[src/rtl/ups_da.sv]
// ups_da: SYNC-framed serial DAC write controller (DAC7512/AD5320 style).
// Takes one 12-bit code plus a 2-bit power-down mode per valid/ready handshake
// and shifts the 16-bit frame {2'b00, pd, data} out MSB first on SDO.
// The DAC samples SDO on falling SCLK edges. Every output is a register.
module ups_da #(
  parameter int unsigned CLK_DIV_LOG2 = 3  // SCLK half-period H = 2**CLK_DIV_LOG2 clk cycles
) (
  input  logic        clk_i,
  input  logic        rst_i,
  input  logic [11:0] data_i,
  input  logic [1:0]  pd_i,
  input  logic        valid_i,
  output logic        ready_o,
  output logic        done_o,
  output logic        sclk_o,
  output logic        sync_n_o,
  output logic        sdo_o
);

  typedef enum logic [1:0] {StIdle, StSetup, StShift, StGap} state_e;

  // Every phase reload value is H-1, which is all ones at this width.
  localparam logic [CLK_DIV_LOG2-1:0] HalfM1 = '1;

  state_e                  state_q, state_d;
  logic [CLK_DIV_LOG2-1:0] cnt_q, cnt_d;
  logic [3:0]              bit_q, bit_d;
  // Bit 15 goes straight to SDO on load, so only bits 14..0 need storing.
  logic [14:0]             shreg_q, shreg_d;
  logic                    sclk_q, sclk_d;
  logic                    sync_n_q, sync_n_d;
  logic                    sdo_q, sdo_d;
  logic                    ready_q, ready_d;
  logic                    done_q, done_d;

  logic                    cnt_last;
  logic [15:0]             frame;

  assign cnt_last = (cnt_q == '0);
  assign frame    = {2'b00, pd_i, data_i};

  // Next-state and next-output logic; outputs are computed one cycle ahead.
  always_comb begin
    state_d  = state_q;
    cnt_d    = cnt_q;
    bit_d    = bit_q;
    shreg_d  = shreg_q;
    sclk_d   = sclk_q;
    sync_n_d = sync_n_q;
    sdo_d    = sdo_q;
    ready_d  = 1'b0;
    done_d   = 1'b0;

    unique case (state_q)
      StIdle: begin
        ready_d  = 1'b1;
        sclk_d   = 1'b1;
        sync_n_d = 1'b1;
        sdo_d    = 1'b0;
        if (valid_i && ready_q) begin
          shreg_d  = frame[14:0];
          sdo_d    = frame[15];
          sync_n_d = 1'b0;
          ready_d  = 1'b0;
          cnt_d    = HalfM1;
          state_d  = StSetup;
        end
      end

      StSetup: begin
        if (cnt_last) begin
          sclk_d  = 1'b0;
          cnt_d   = HalfM1;
          bit_d   = 4'd15;
          state_d = StShift;
        end else begin
          cnt_d = cnt_q - 1'b1;
        end
      end

      StShift: begin
        if (!cnt_last) begin
          cnt_d = cnt_q - 1'b1;
        end else begin
          cnt_d = HalfM1;
          if (!sclk_q) begin
            // Low phase over: rise and present the next bit (hold bit 0 at the end).
            sclk_d = 1'b1;
            if (bit_q != 4'd0) begin
              sdo_d   = shreg_q[14];
              shreg_d = {shreg_q[13:0], 1'b0};
            end
          end else if (bit_q == 4'd0) begin
            sync_n_d = 1'b1;
            sdo_d    = 1'b0;
            done_d   = 1'b1;
            state_d  = StGap;
          end else begin
            sclk_d = 1'b0;
            bit_d  = bit_q - 4'd1;
          end
        end
      end

      StGap: begin
        if (cnt_last) begin
          ready_d = 1'b1;
          state_d = StIdle;
        end else begin
          cnt_d = cnt_q - 1'b1;
        end
      end

      default: state_d = StIdle;
    endcase
  end

  // State and output registers with synchronous reset to the idle pin levels.
  always_ff @(posedge clk_i) begin
    if (rst_i) begin
      state_q  <= StIdle;
      cnt_q    <= '0;
      bit_q    <= 4'd0;
      shreg_q  <= '0;
      sclk_q   <= 1'b1;
      sync_n_q <= 1'b1;
      sdo_q    <= 1'b0;
      ready_q  <= 1'b0;
      done_q   <= 1'b0;
    end else begin
      state_q  <= state_d;
      cnt_q    <= cnt_d;
      bit_q    <= bit_d;
      shreg_q  <= shreg_d;
      sclk_q   <= sclk_d;
      sync_n_q <= sync_n_d;
      sdo_q    <= sdo_d;
      ready_q  <= ready_d;
      done_q   <= done_d;
    end
  end

  assign ready_o  = ready_q;
  assign done_o   = done_q;
  assign sclk_o   = sclk_q;
  assign sync_n_o = sync_n_q;
  assign sdo_o    = sdo_q;

endmodule

[config.mk]
export PLATFORM = asap7
export DESIGN_NAME = ups_da
export DESIGN_NICKNAME = d
export VERILOG_FILES = /design/src/rtl/ups_da.sv
export SDC_FILE = /design/constraint.sdc
export NUM_CORES = 1
export LEC_CHECK = 0
export BUFFER_PORTS_ARGS = -buffer_cell BUFx2_ASAP7_75t_R
export CAP_MARGIN = 30
export CORE_MARGIN = 1
export CORE_UTILIZATION = 50
export CORNER = BC
export CTS_CLUSTER_DIAMETER = 30
export DETAILED_ROUTE_END_ITERATION = 7
export GPL_TIMING_DRIVEN = 0
export PLACE_DENSITY = 0.82
export SLEW_MARGIN = 20
export SYNTH_ARGS = -nofsm -noshare
export SYNTH_HDL_FRONTEND = slang
export SYNTH_SLANG_ARGS = --single-unit
[constraint.sdc]
# times in ps, capacitances in fF
create_clock -name clk_i -period 205 [get_ports clk_i]
set_clock_uncertainty 5 [all_clocks]
set_input_delay 20.5 -clock clk_i [delete_from_list [all_inputs] [get_ports clk_i]]
set_output_delay 20.5 -clock clk_i [all_outputs]
set_load 2 [all_outputs]
==> results of run 1 <==
metrics by stage:
stage	hold slack, ps	power, W	util (%)
after floorplan	26.54	0.001055	-
after global placement	34.07	0.001128	58.57
after detailed placement	34.15	0.001132	58.57
after CTS	0.07944	0.001248	59.91
after global routing	3.282	0.001291	60.09
final	5.439	0.001255	60.09
flip-flops by register name, indices dropped and copies added (netlist names):
signal and flops:
shreg_q 15, bit_q 4, cnt_q 3, state_q 2
done_o 1, ready_o 1, sclk_o 1, sdo_o 1
sync_n_o 1
layout by cell type, fill, tap and decap left out, drive strengths merged:
| cell | n |
|---|---|
| AND3 | 19 |
| NOR3 | 1 |
| AOI21 | 5 |
| OR2 | 2 |
| AO21 | 10 |
| XNOR2 | 1 |
| BUF | 46 |
| OR5 | 15 |
| OR3 | 3 |
| OA31 | 1 |
| AND2 | 5 |
| NOR2 | 1 |
| AOI211 | 2 |
| AOI221 | 2 |
| OA21 | 17 |
| OAI21 | 3 |
| AND4 | 2 |
| DFFHQN | 29 |
| INV | 29 |
| OR4 | 6 |
| AO221 | 1 |
| NAND3 | 1 |
| AND5 | 1 |
| OA211 | 17 |
| NAND2 | 5 |
layout make-up:
class                   count  share of cell area [%]
clock buffers               7                   1.961
multi-input cells         120                   46.75
flip-flops and latches     29                   29.98
repair buffers             22                   5.676
plain buffers              17                   5.470
inverters                  29                   5.005
well taps                  50                   5.160
worst min path at each step:
stage / startpoint / to / slack, ps / cells past startpoint
floorplan: data_i[0] / shreg_q[0] / 27 / 3
global placement: rst_i / cnt_q[2] / 34 / 2
detailed placement: rst_i / ready_o / 34 / 2
CTS: data_i[0] / shreg_q[0] / 0.08 / 4
global route: rst_i / ready_o / 3 / 3
finish: rst_i / ready_o / 5 / 3
power by group through the flow:
stage	clock (W)	sequential, W	combinational (W)
floorplan	0	0.000436	0.000619
global placement	0	0.000440	0.000689
detailed placement	0	0.000441	0.000691
CTS	0.000123	0.000431	0.000693
global route	0.000130	0.000437	0.000724
finish	0.000123	0.000433	0.000699
worst min-delay path: stages:
cell and delay, ps:
BUFx2 10, BUFx2 20, AOI21x1 8
repair_timing:
| item | 4_1_cts | 5_1_grt |
|---|---|---|
| hold endpoints to repair | 4 | 1 |
| setup endpoints to repair | 0 | 8 |
| gates resized for setup | 0 | 1 |
| hold buffers | 1 | 1 |
logic make-up after synthesis:
| kind of cell | Yosys count | share of synthesized area [%] |
|---|---|---|
| DFF | 29 | 34.34 |
| buffers and inverters | 46 | 12.02 |
| AOI/OAI and AO/OA | 58 | 27.00 |
| and+or+nand+nor | 61 | 25.99 |
| xor gates and xnor gates | 1 | 0.6513 |
per-layer routing:
layer  global-route usage (%)  routed length [microns]
M4                      2.552                       41
M3                      15.17                      233
M5                      3.381                       17
M2                      15.66                      184
M6                          0                        0
M7                          0                        0
synth_stat cells, drive strengths merged, types with 2 or more instances:
cell type / instances / share of area (%)
OA21: 17 / 7.0
OR2: 2 / 0.71
DFFHQN: 29 / 34
NAND2: 5 / 2.0
AOI21: 5 / 2.4
AO21: 10 / 3.6
AND2: 5 / 1.8
BUF: 17 / 6.3
AND4: 2 / 0.89
OR3: 3 / 1.1
OA211: 17 / 8.1
INV: 29 / 5.7
OR5: 15 / 7.1
AOI221: 2 / 1.7
AND3: 19 / 6.7
OR4: 6 / 2.5
AOI211: 2 / 1.4
OAI21: 3 / 1.4
==> impl_metrics.toml, run 1 <==
[power]
p_switching_w = 0.0005077
clkPwrFrac_pct = 9.8
p_int_w = 0.0007468
pwr-share-seq_pct = 34.5
leakagePower_nw = 16.97
powerDensity_nw_per_um2 = 44400
peakVddDrop_uv = 7929
power_frac_comb_pct = 55.7
p_sw_share_pct = 40.47

[layout]
multi_input_area_sq_um = 13.21
fin_nets = 241
finalInstanceArea_sq_um = 28.26
final-seq-area_sq_um = 8.471
drive_above_1_share_pct = 43.30
area_growth_pct = 14.74
antennaDiodeCount = 0
final_cells = 274
fillers = 249

[worst_setup_path]
r2r_end = "shreg_q[11]"
rrSetupSlack_ps = 7
worstPathArrival_ps = 229
startpoint = "cnt_q[1]"
worst_path_dominant_cell_family = "flip-flops"
crit_end = "shreg_q[11]"
cpPeakStageDelay_ps = 55
slowest_stage = "DFFHQNx1"
worstSetupPathType = "reg -> reg"
path_buf_inv = 2
end_kind = "register"
critPathMaxFanout = 10
path_cells = "NAND3x2, AO21x1, BUFx3, NOR3x2, BUFx6f, OA211x2"
worst_setup_path_start_kind = "register"
cp.required_ps = 236
r2r_start = "cnt_q[1]"
cp_num_cells = 6
r2r_cells = 6

[sta]
worst_slack_ps = 6.561
slew_headroom_pct = 83.14
rsz0062_at_grt = "no"
drv_slew = 0
finalHoldViolCount = 0
clock.fmax_mhz = 5039
min_period_ps = 198.4
post-route-period-util_pct = 96.80
tightest_slew_ps = 53.95
setup_viol = 0
final.setup.tns_ps = 0

[die]
fp.dieW_microns = 9.017
start_util_pct = 52.37
die_area_sq_um = 81.31
ios = 22
core_sq_um = 47.02
core.rowCount = 25
fp.dieH_microns = 9.017

[worst_hold_path]
min-delay-path-class = "in -> reg"

[outcome]
status = "finished, final reports clean"

[drt]
drtPass1Iterations = 4
first_iter_violations = 62
drt-total-wl_microns = 477
vias_per_cell = 7.011
wl_per_cell_microns = 1.741
ant_nets = 0
drcViolationCount = 0
vias = 1921

[cts]
htree_levels = 2
clockRootBuffer = "BUFx2"
cts_sinks = 29
cts_buffers = 5
clkTransAtPathRegs_ps = 19
postCtsSetupRepairBufs = 0
clkLatencyLatePin_ps = 37
cts_tree = "built"
clk_path_buf_depth = 2

[global_routing]
grt_pass1_vias = 1765
grt_remaining_overflow = 0
grt_pass1_wl_microns = 748
grt_max_degree = 11
grt.total_usage_pct = 7.548

[place]
dpl_worst_slack_ps = 1.775
dpl_cell_area_sq_um = 27.54
gp_congestion = 0.5083
placedCellCount = 265
hpwl_microns = 336.1
portBuffers = 20

[yosys]
synthesis.nets = 212
ys.flop_type = "DFFHQNx1"
yosysUniqueCellTypes = 33
ys_seq_area_share_pct = 34.34
synthCells = 195
synth_seq_cells = 29
syn_avg_cell_area_sq_um = 0.1263
async_reset_ff_share_pct = 0
synth_area_sq_um = 24.63
yosys_warnings = 1

[job]
cap_violations = 0
(Power assumes the default switching activity.)
==> run 2, diff against run 1 <==
- CORE_UTILIZATION: 50 -> 58
- MAX_ROUTING_LAYER: unset -> M5
- PLACE_DENSITY: 0.82 -> 0.91
==> impl_metrics.toml, run 2 (synthesis gave the netlist of run 1 again) <==
[cts]
cts_sinks = 29
cts_tree = "built"
htree_levels = 2
cts_buffers = 5
clkLatencyLatePin_ps = 37
clk_path_buf_depth = 2
clkTransAtPathRegs_ps = 22
clockRootBuffer = "BUFx2"

[place]
gp_congestion = 0.5417
portBuffers = 20
hpwl_microns = 328.1
dpl_cell_area_sq_um = 27.43

[die]
die_area_sq_um = 72.51
fp.dieW_microns = 8.515
start_util_pct = 61.20
ios = 22
fp.dieH_microns = 8.515
core.rowCount = 23
core_sq_um = 40.24

[worst_setup_path]
worst_setup_path_start_kind = "register"
r2r_end = "shreg_q[10]"
rrSetupSlack_ps = 5
end_kind = "register"
worstPathArrival_ps = 232
r2r_cells = 6
r2r_start = "cnt_q[0]"
cp.required_ps = 237
worstSetupPathType = "reg -> reg"
critPathMaxFanout = 10

[sta]
clock.fmax_mhz = 4997
drv_slew = 0
min_period_ps = 200.1
slew_headroom_pct = 81.80
final.setup.tns_ps = 0
rsz0062_at_grt = "no"
post-route-period-util_pct = 97.62
worst_hold_slack_ps = 3.395
tightest_slew_ps = 58.26
setup_viol = 0
finalHoldViolCount = 0

[layout]
top_register = "shreg_q"
largestRegisters = "shreg_q x15, bit_q x4, cnt_q x3"
largest_reg_flops = 15
drive_above_1_share_pct = 44.00
area_growth_pct = 15.75
final_cell_mix = "BUFx2 (38), DFFHQNx1 (27), INVx1 (26)"
finalInstanceArea_sq_um = 28.50
fillers = 232
fin_nets = 241
final_common_cell = "BUFx2"
antennaDiodeCount = 0

[job]
cap_violations = 0

[drt]
drtPass1Iterations = 2
vias_per_cell = 6.974
drcViolationCount = 0
wl_per_cell_microns = 1.742
ant_nets = 0
vias = 1890
drt-total-wl_microns = 472
first_iter_violations = 30

[worst_hold_path]
worstHoldEndpoint = "ready_o"
holdPathStages = 3
min-delay-path-class = "in -> reg"
min_from = "rst_i"

[global_routing]
grt_pass1_wl_microns = 782
grt_remaining_overflow = 0
grt_pass1_vias = 1791
grt.total_usage_pct = 11.37
grt_max_degree = 11

[power]
peakVddDrop_uv = 11970
powerDensity_nw_per_um2 = 46230
leakagePower_nw = 17.38

[outcome]
status = "finished, final reports clean"
-- run 2: cell types whose count changed in the layout (fill, tap and decap cells not counted) --
cell / delta
BUFx4f: -1
DFFHQNx1: -1
BUFx12: +2
DFFHQNx2: +1
-- run 2: worst max-delay path, stage by stage, from the launching register on --
cell and delay, ps:
DFFHQNx2 56, NAND3x2 27, AO21x1 21, BUFx3 21, NOR3x2 19, BUFx6f 21
OA211x2 23
-- run 2: stage by stage --
stage	setup slack [ps]	std cells	power [W]	util (%)
5_1_grt	1.300	271	0.001356	70.83
6_report	4.886	271	0.001318	70.83
3_3_place_gp	0.9602	261	0.001129	68.15
4_1_cts	3.629	271	0.001311	70.76
2_1_floorplan	14.62	195	0.001055	-
3_5_place_dp	0.6720	261	0.001134	68.15
-- run 2: report_power, final --
group / switching [W] / internal, W
sequential: 0.0000574 / 0.000377
combinational: 0.000382 / 0.000320
clock: 0.0000767 / 0.000104
total: 0.000516 / 0.000801
-- run 2: repair_timing --
| item | in CTS | in global routing |
|---|---|---|
| setup buffers | 0 | 0 |
| gates resized for setup | 0 | 2 |
| setup endpoints to repair | 0 | 8 |
| hold endpoints to repair | 6 | 0 |
| hold buffers | 2 | 0 |
-- run 2: routing by layer --
| metal | vias up | routed length [microns] | global-route usage (%) |
|---|---|---|---|
| M5 | 0 | 15 | 3.313 |
| M2 | 1001 | 189 | 19.36 |
| M1 | 766 | - | - |
| M7 | - | 0 | - |
| M3 | 105 | 226 | 17.03 |
| M6 | 0 | 0 | - |
| M4 | 18 | 40 | 2.799 |
-- run 2: how the worst max path moves through the flow --
stage	startpoint	to	slack [ps]	depth (start not counted)
final	cnt_q[0]	shreg_q[10]	5	6
after global routing	cnt_q[0]	shreg_q[11]	1	6
after CTS	cnt_q[0]	shreg_q[11]	4	6
after detailed placement	cnt_q[0]	shreg_q[11]	0.7	6
after global placement	cnt_q[0]	shreg_q[10]	1	6
after floorplan	cnt_q[0]	shreg_q[5]	15	6
-- run 2: cell type report --
class                   count  area [sq um]  share of cell area (%)
clock buffers               8        0.9040                   3.171
multi-input cells         120         13.21                   46.34
inverters                  29         1.414                   4.962
flip-flops and latches     29         8.486                   29.77
well taps                  46         1.341                   4.706
plain buffers              17         1.545                   5.422
repair buffers             22         1.604                   5.627
==> run 3, diff against run 2 <==
- CORE_UTILIZATION: 58 -> 52
- PLACE_DENSITY: 0.91 -> 0.87
- clock period: 205 -> 170 ps (I/O delays scaled with it)
==> impl_metrics.toml, run 3 (synthesis gave the netlist of run 1 again) <==
[worst_setup_path]
worst_setup_path_start_kind = "register"
cp.required_ps = 201
worstSetupPathType = "reg -> reg"
end_kind = "register"
critPathMaxFanout = 8
worstPathArrival_ps = 213

[sta]
setup_viol = 15
slew_headroom_pct = 89.32
post-route-period-util_pct = 107.0
finalHoldViolCount = 0
drv_slew = 0
tightest_slew_ps = 34.17
worst_slack_ps = -11.93
rsz0062_at_grt = "yes"
clock.fmax_mhz = 5497
final.setup.tns_ps = -111.7
min_period_ps = 181.9

[cts]
cts_buffers = 5
cts_tree = "built"
clkLatencyLatePin_ps = 37
clockRootBuffer = "BUFx2"
cts_sinks = 29
clk_path_buf_depth = 2
htree_levels = 2
clkTransAtPathRegs_ps = 22

[global_routing]
grt_max_degree = 11
grt_pass1_wl_microns = 803
grt.total_usage_pct = 10.48
grt_remaining_overflow = 0
grt_pass1_vias = 1899

[power]
powerDensity_nw_per_um2 = 55820
leakagePower_nw = 20.14
clkPwrFrac_pct = 9.1
peakVddDrop_uv = 13570
p_int_w = 0.001054
power_frac_comb_pct = 61.3
pwr-share-seq_pct = 29.6
p_sw_share_pct = 38.79
p_switching_w = 0.0006681

[layout]
final_common_cell = "BUFx2"
final_cell_mix = "BUFx2 (35), DFFHQNx1 (27), INVx1 (25)"
final-seq-area_sq_um = 8.486
top_register = "shreg_q"
area_growth_pct = 25.28
fin_nets = 263
multi_input_area_sq_um = 13.27
largest_reg_flops = 15
largestRegisters = "shreg_q x15, bit_q x4, cnt_q x3"
antennaDiodeCount = 0
drive_above_1_share_pct = 49.39
fillers = 214

[die]
start_util_pct = 53.62
fp.dieH_microns = 8.881
die_area_sq_um = 78.87
core.rowCount = 25
fp.dieW_microns = 8.881
ios = 22
core_sq_um = 45.93

[outcome]
failed_checks = "setup timing"
status = "finished with violations"

[place]
hpwl_microns = 332.7
portBuffers = 20
gp_congestion = 0.5478
dpl_worst_slack_ps = -26.04

[drt]
drt-total-wl_microns = 520
vias_per_cell = 6.892
drtPass1Iterations = 4
vias = 2047
drcViolationCount = 0
wl_per_cell_microns = 1.751
first_iter_violations = 63
ant_nets = 0

[worst_hold_path]
min-delay-path-class = "in -> reg"

[job]
cap_violations = 0
run 3: cell count changes in the layout (fill, tap and decap cells not counted):
| cell | before | now |
|---|---|---|
| AND2x4 | 0 | 1 |
| INVx4 | 0 | 1 |
| INVx3 | 1 | 2 |
| INVx2 | 1 | 2 |
| BUFx4f | 1 | 2 |
| INVx1 | 26 | 25 |
| BUFx12 | 2 | 0 |
| AND2x2 | 5 | 4 |
| BUFx6f | 3 | 11 |
| BUFx2 | 38 | 35 |
| BUFx3 | 3 | 19 |
run 3: what timing repair did:
item,CTS,global route
cloned,0,2
setup buffers,11,8
endpoints found under the setup margin,20,20
hold endpoints to repair,6,1
hold buffers,2,1
pin swaps,3,4
resized for setup,2,11
run 3: power groups by stage:
| stage | Combinational [W] | Clock, W | Sequential, W |
|---|---|---|---|
| 2_1_floorplan | 0.000749 | 0 | 0.000528 |
| 3_3_place_gp | 0.000830 | 0 | 0.000533 |
| 3_5_place_dp | 0.000836 | 0 | 0.000534 |
| 4_1_cts | 0.000958 | 0.000158 | 0.000514 |
| 5_1_grt | 0.00109 | 0.000164 | 0.000515 |
| 6_report | 0.00106 | 0.000157 | 0.000510 |
run 3: final timing paths:
| path | endpoint | cells past startpoint | startpoint | slack (ps) |
|---|---|---|---|---|
| max | shreg_q[11] | 6 | state_q[1] | -12 |
| min reg2reg | sync_n_o | 2 | sync_n_o | 42 |
| min | ready_o | 3 | valid_i | 3 |
| max reg2reg | shreg_q[11] | 6 | state_q[1] | -12 |
run 3: metrics by stage:
stage / util [%] / instances / total power (W) / cell area (sq um) / hold slack (ps)
floorplan: - / 195 / 0.001277 / 24.68 / 23.04
global placement: 60.10 / 265 / 0.001363 / 27.60 / 30.50
detailed placement: 60.10 / 265 / 0.001370 / 27.60 / 31.17
CTS: 64.41 / 286 / 0.001630 / 29.58 / 0.1909
global route: 67.17 / 297 / 0.001769 / 30.85 / 2.767
finish: 67.17 / 297 / 0.001722 / 30.85 / 2.933
run 3: worst max-delay path, cell delays in order, from the launching register on:
cell and delay (ps):
DFFHQNx1 41, BUFx6f 19, INVx8 6, OA211x2 37
BUFx6f 18, OR5x1 25, OA211x2 27
run 3: layout make-up:
cell class	instances	share of cell area (%)
Sequential cell	29	27.50
Inverter	29	4.631
Timing Repair inverter	1	0.2836
Tap cell	50	4.726
Timing Repair Buffer	43	12.24
Multi-Input combinational cell	120	43.01
Clock inverter	1	0.2363
Clock buffer	7	1.796
Buffer	17	5.577
run 3: metal layers:
metal / track usage (%) / wire [microns] / up-vias
M3: 17.10 / 271 / 127
M2: 17.14 / 186 / 1086
M4: 1.691 / 44 / 24
M6: - / 0 / 0
M5: 2.935 / 17 / 0
M1: - / - / 810
M7: - / 0 / -
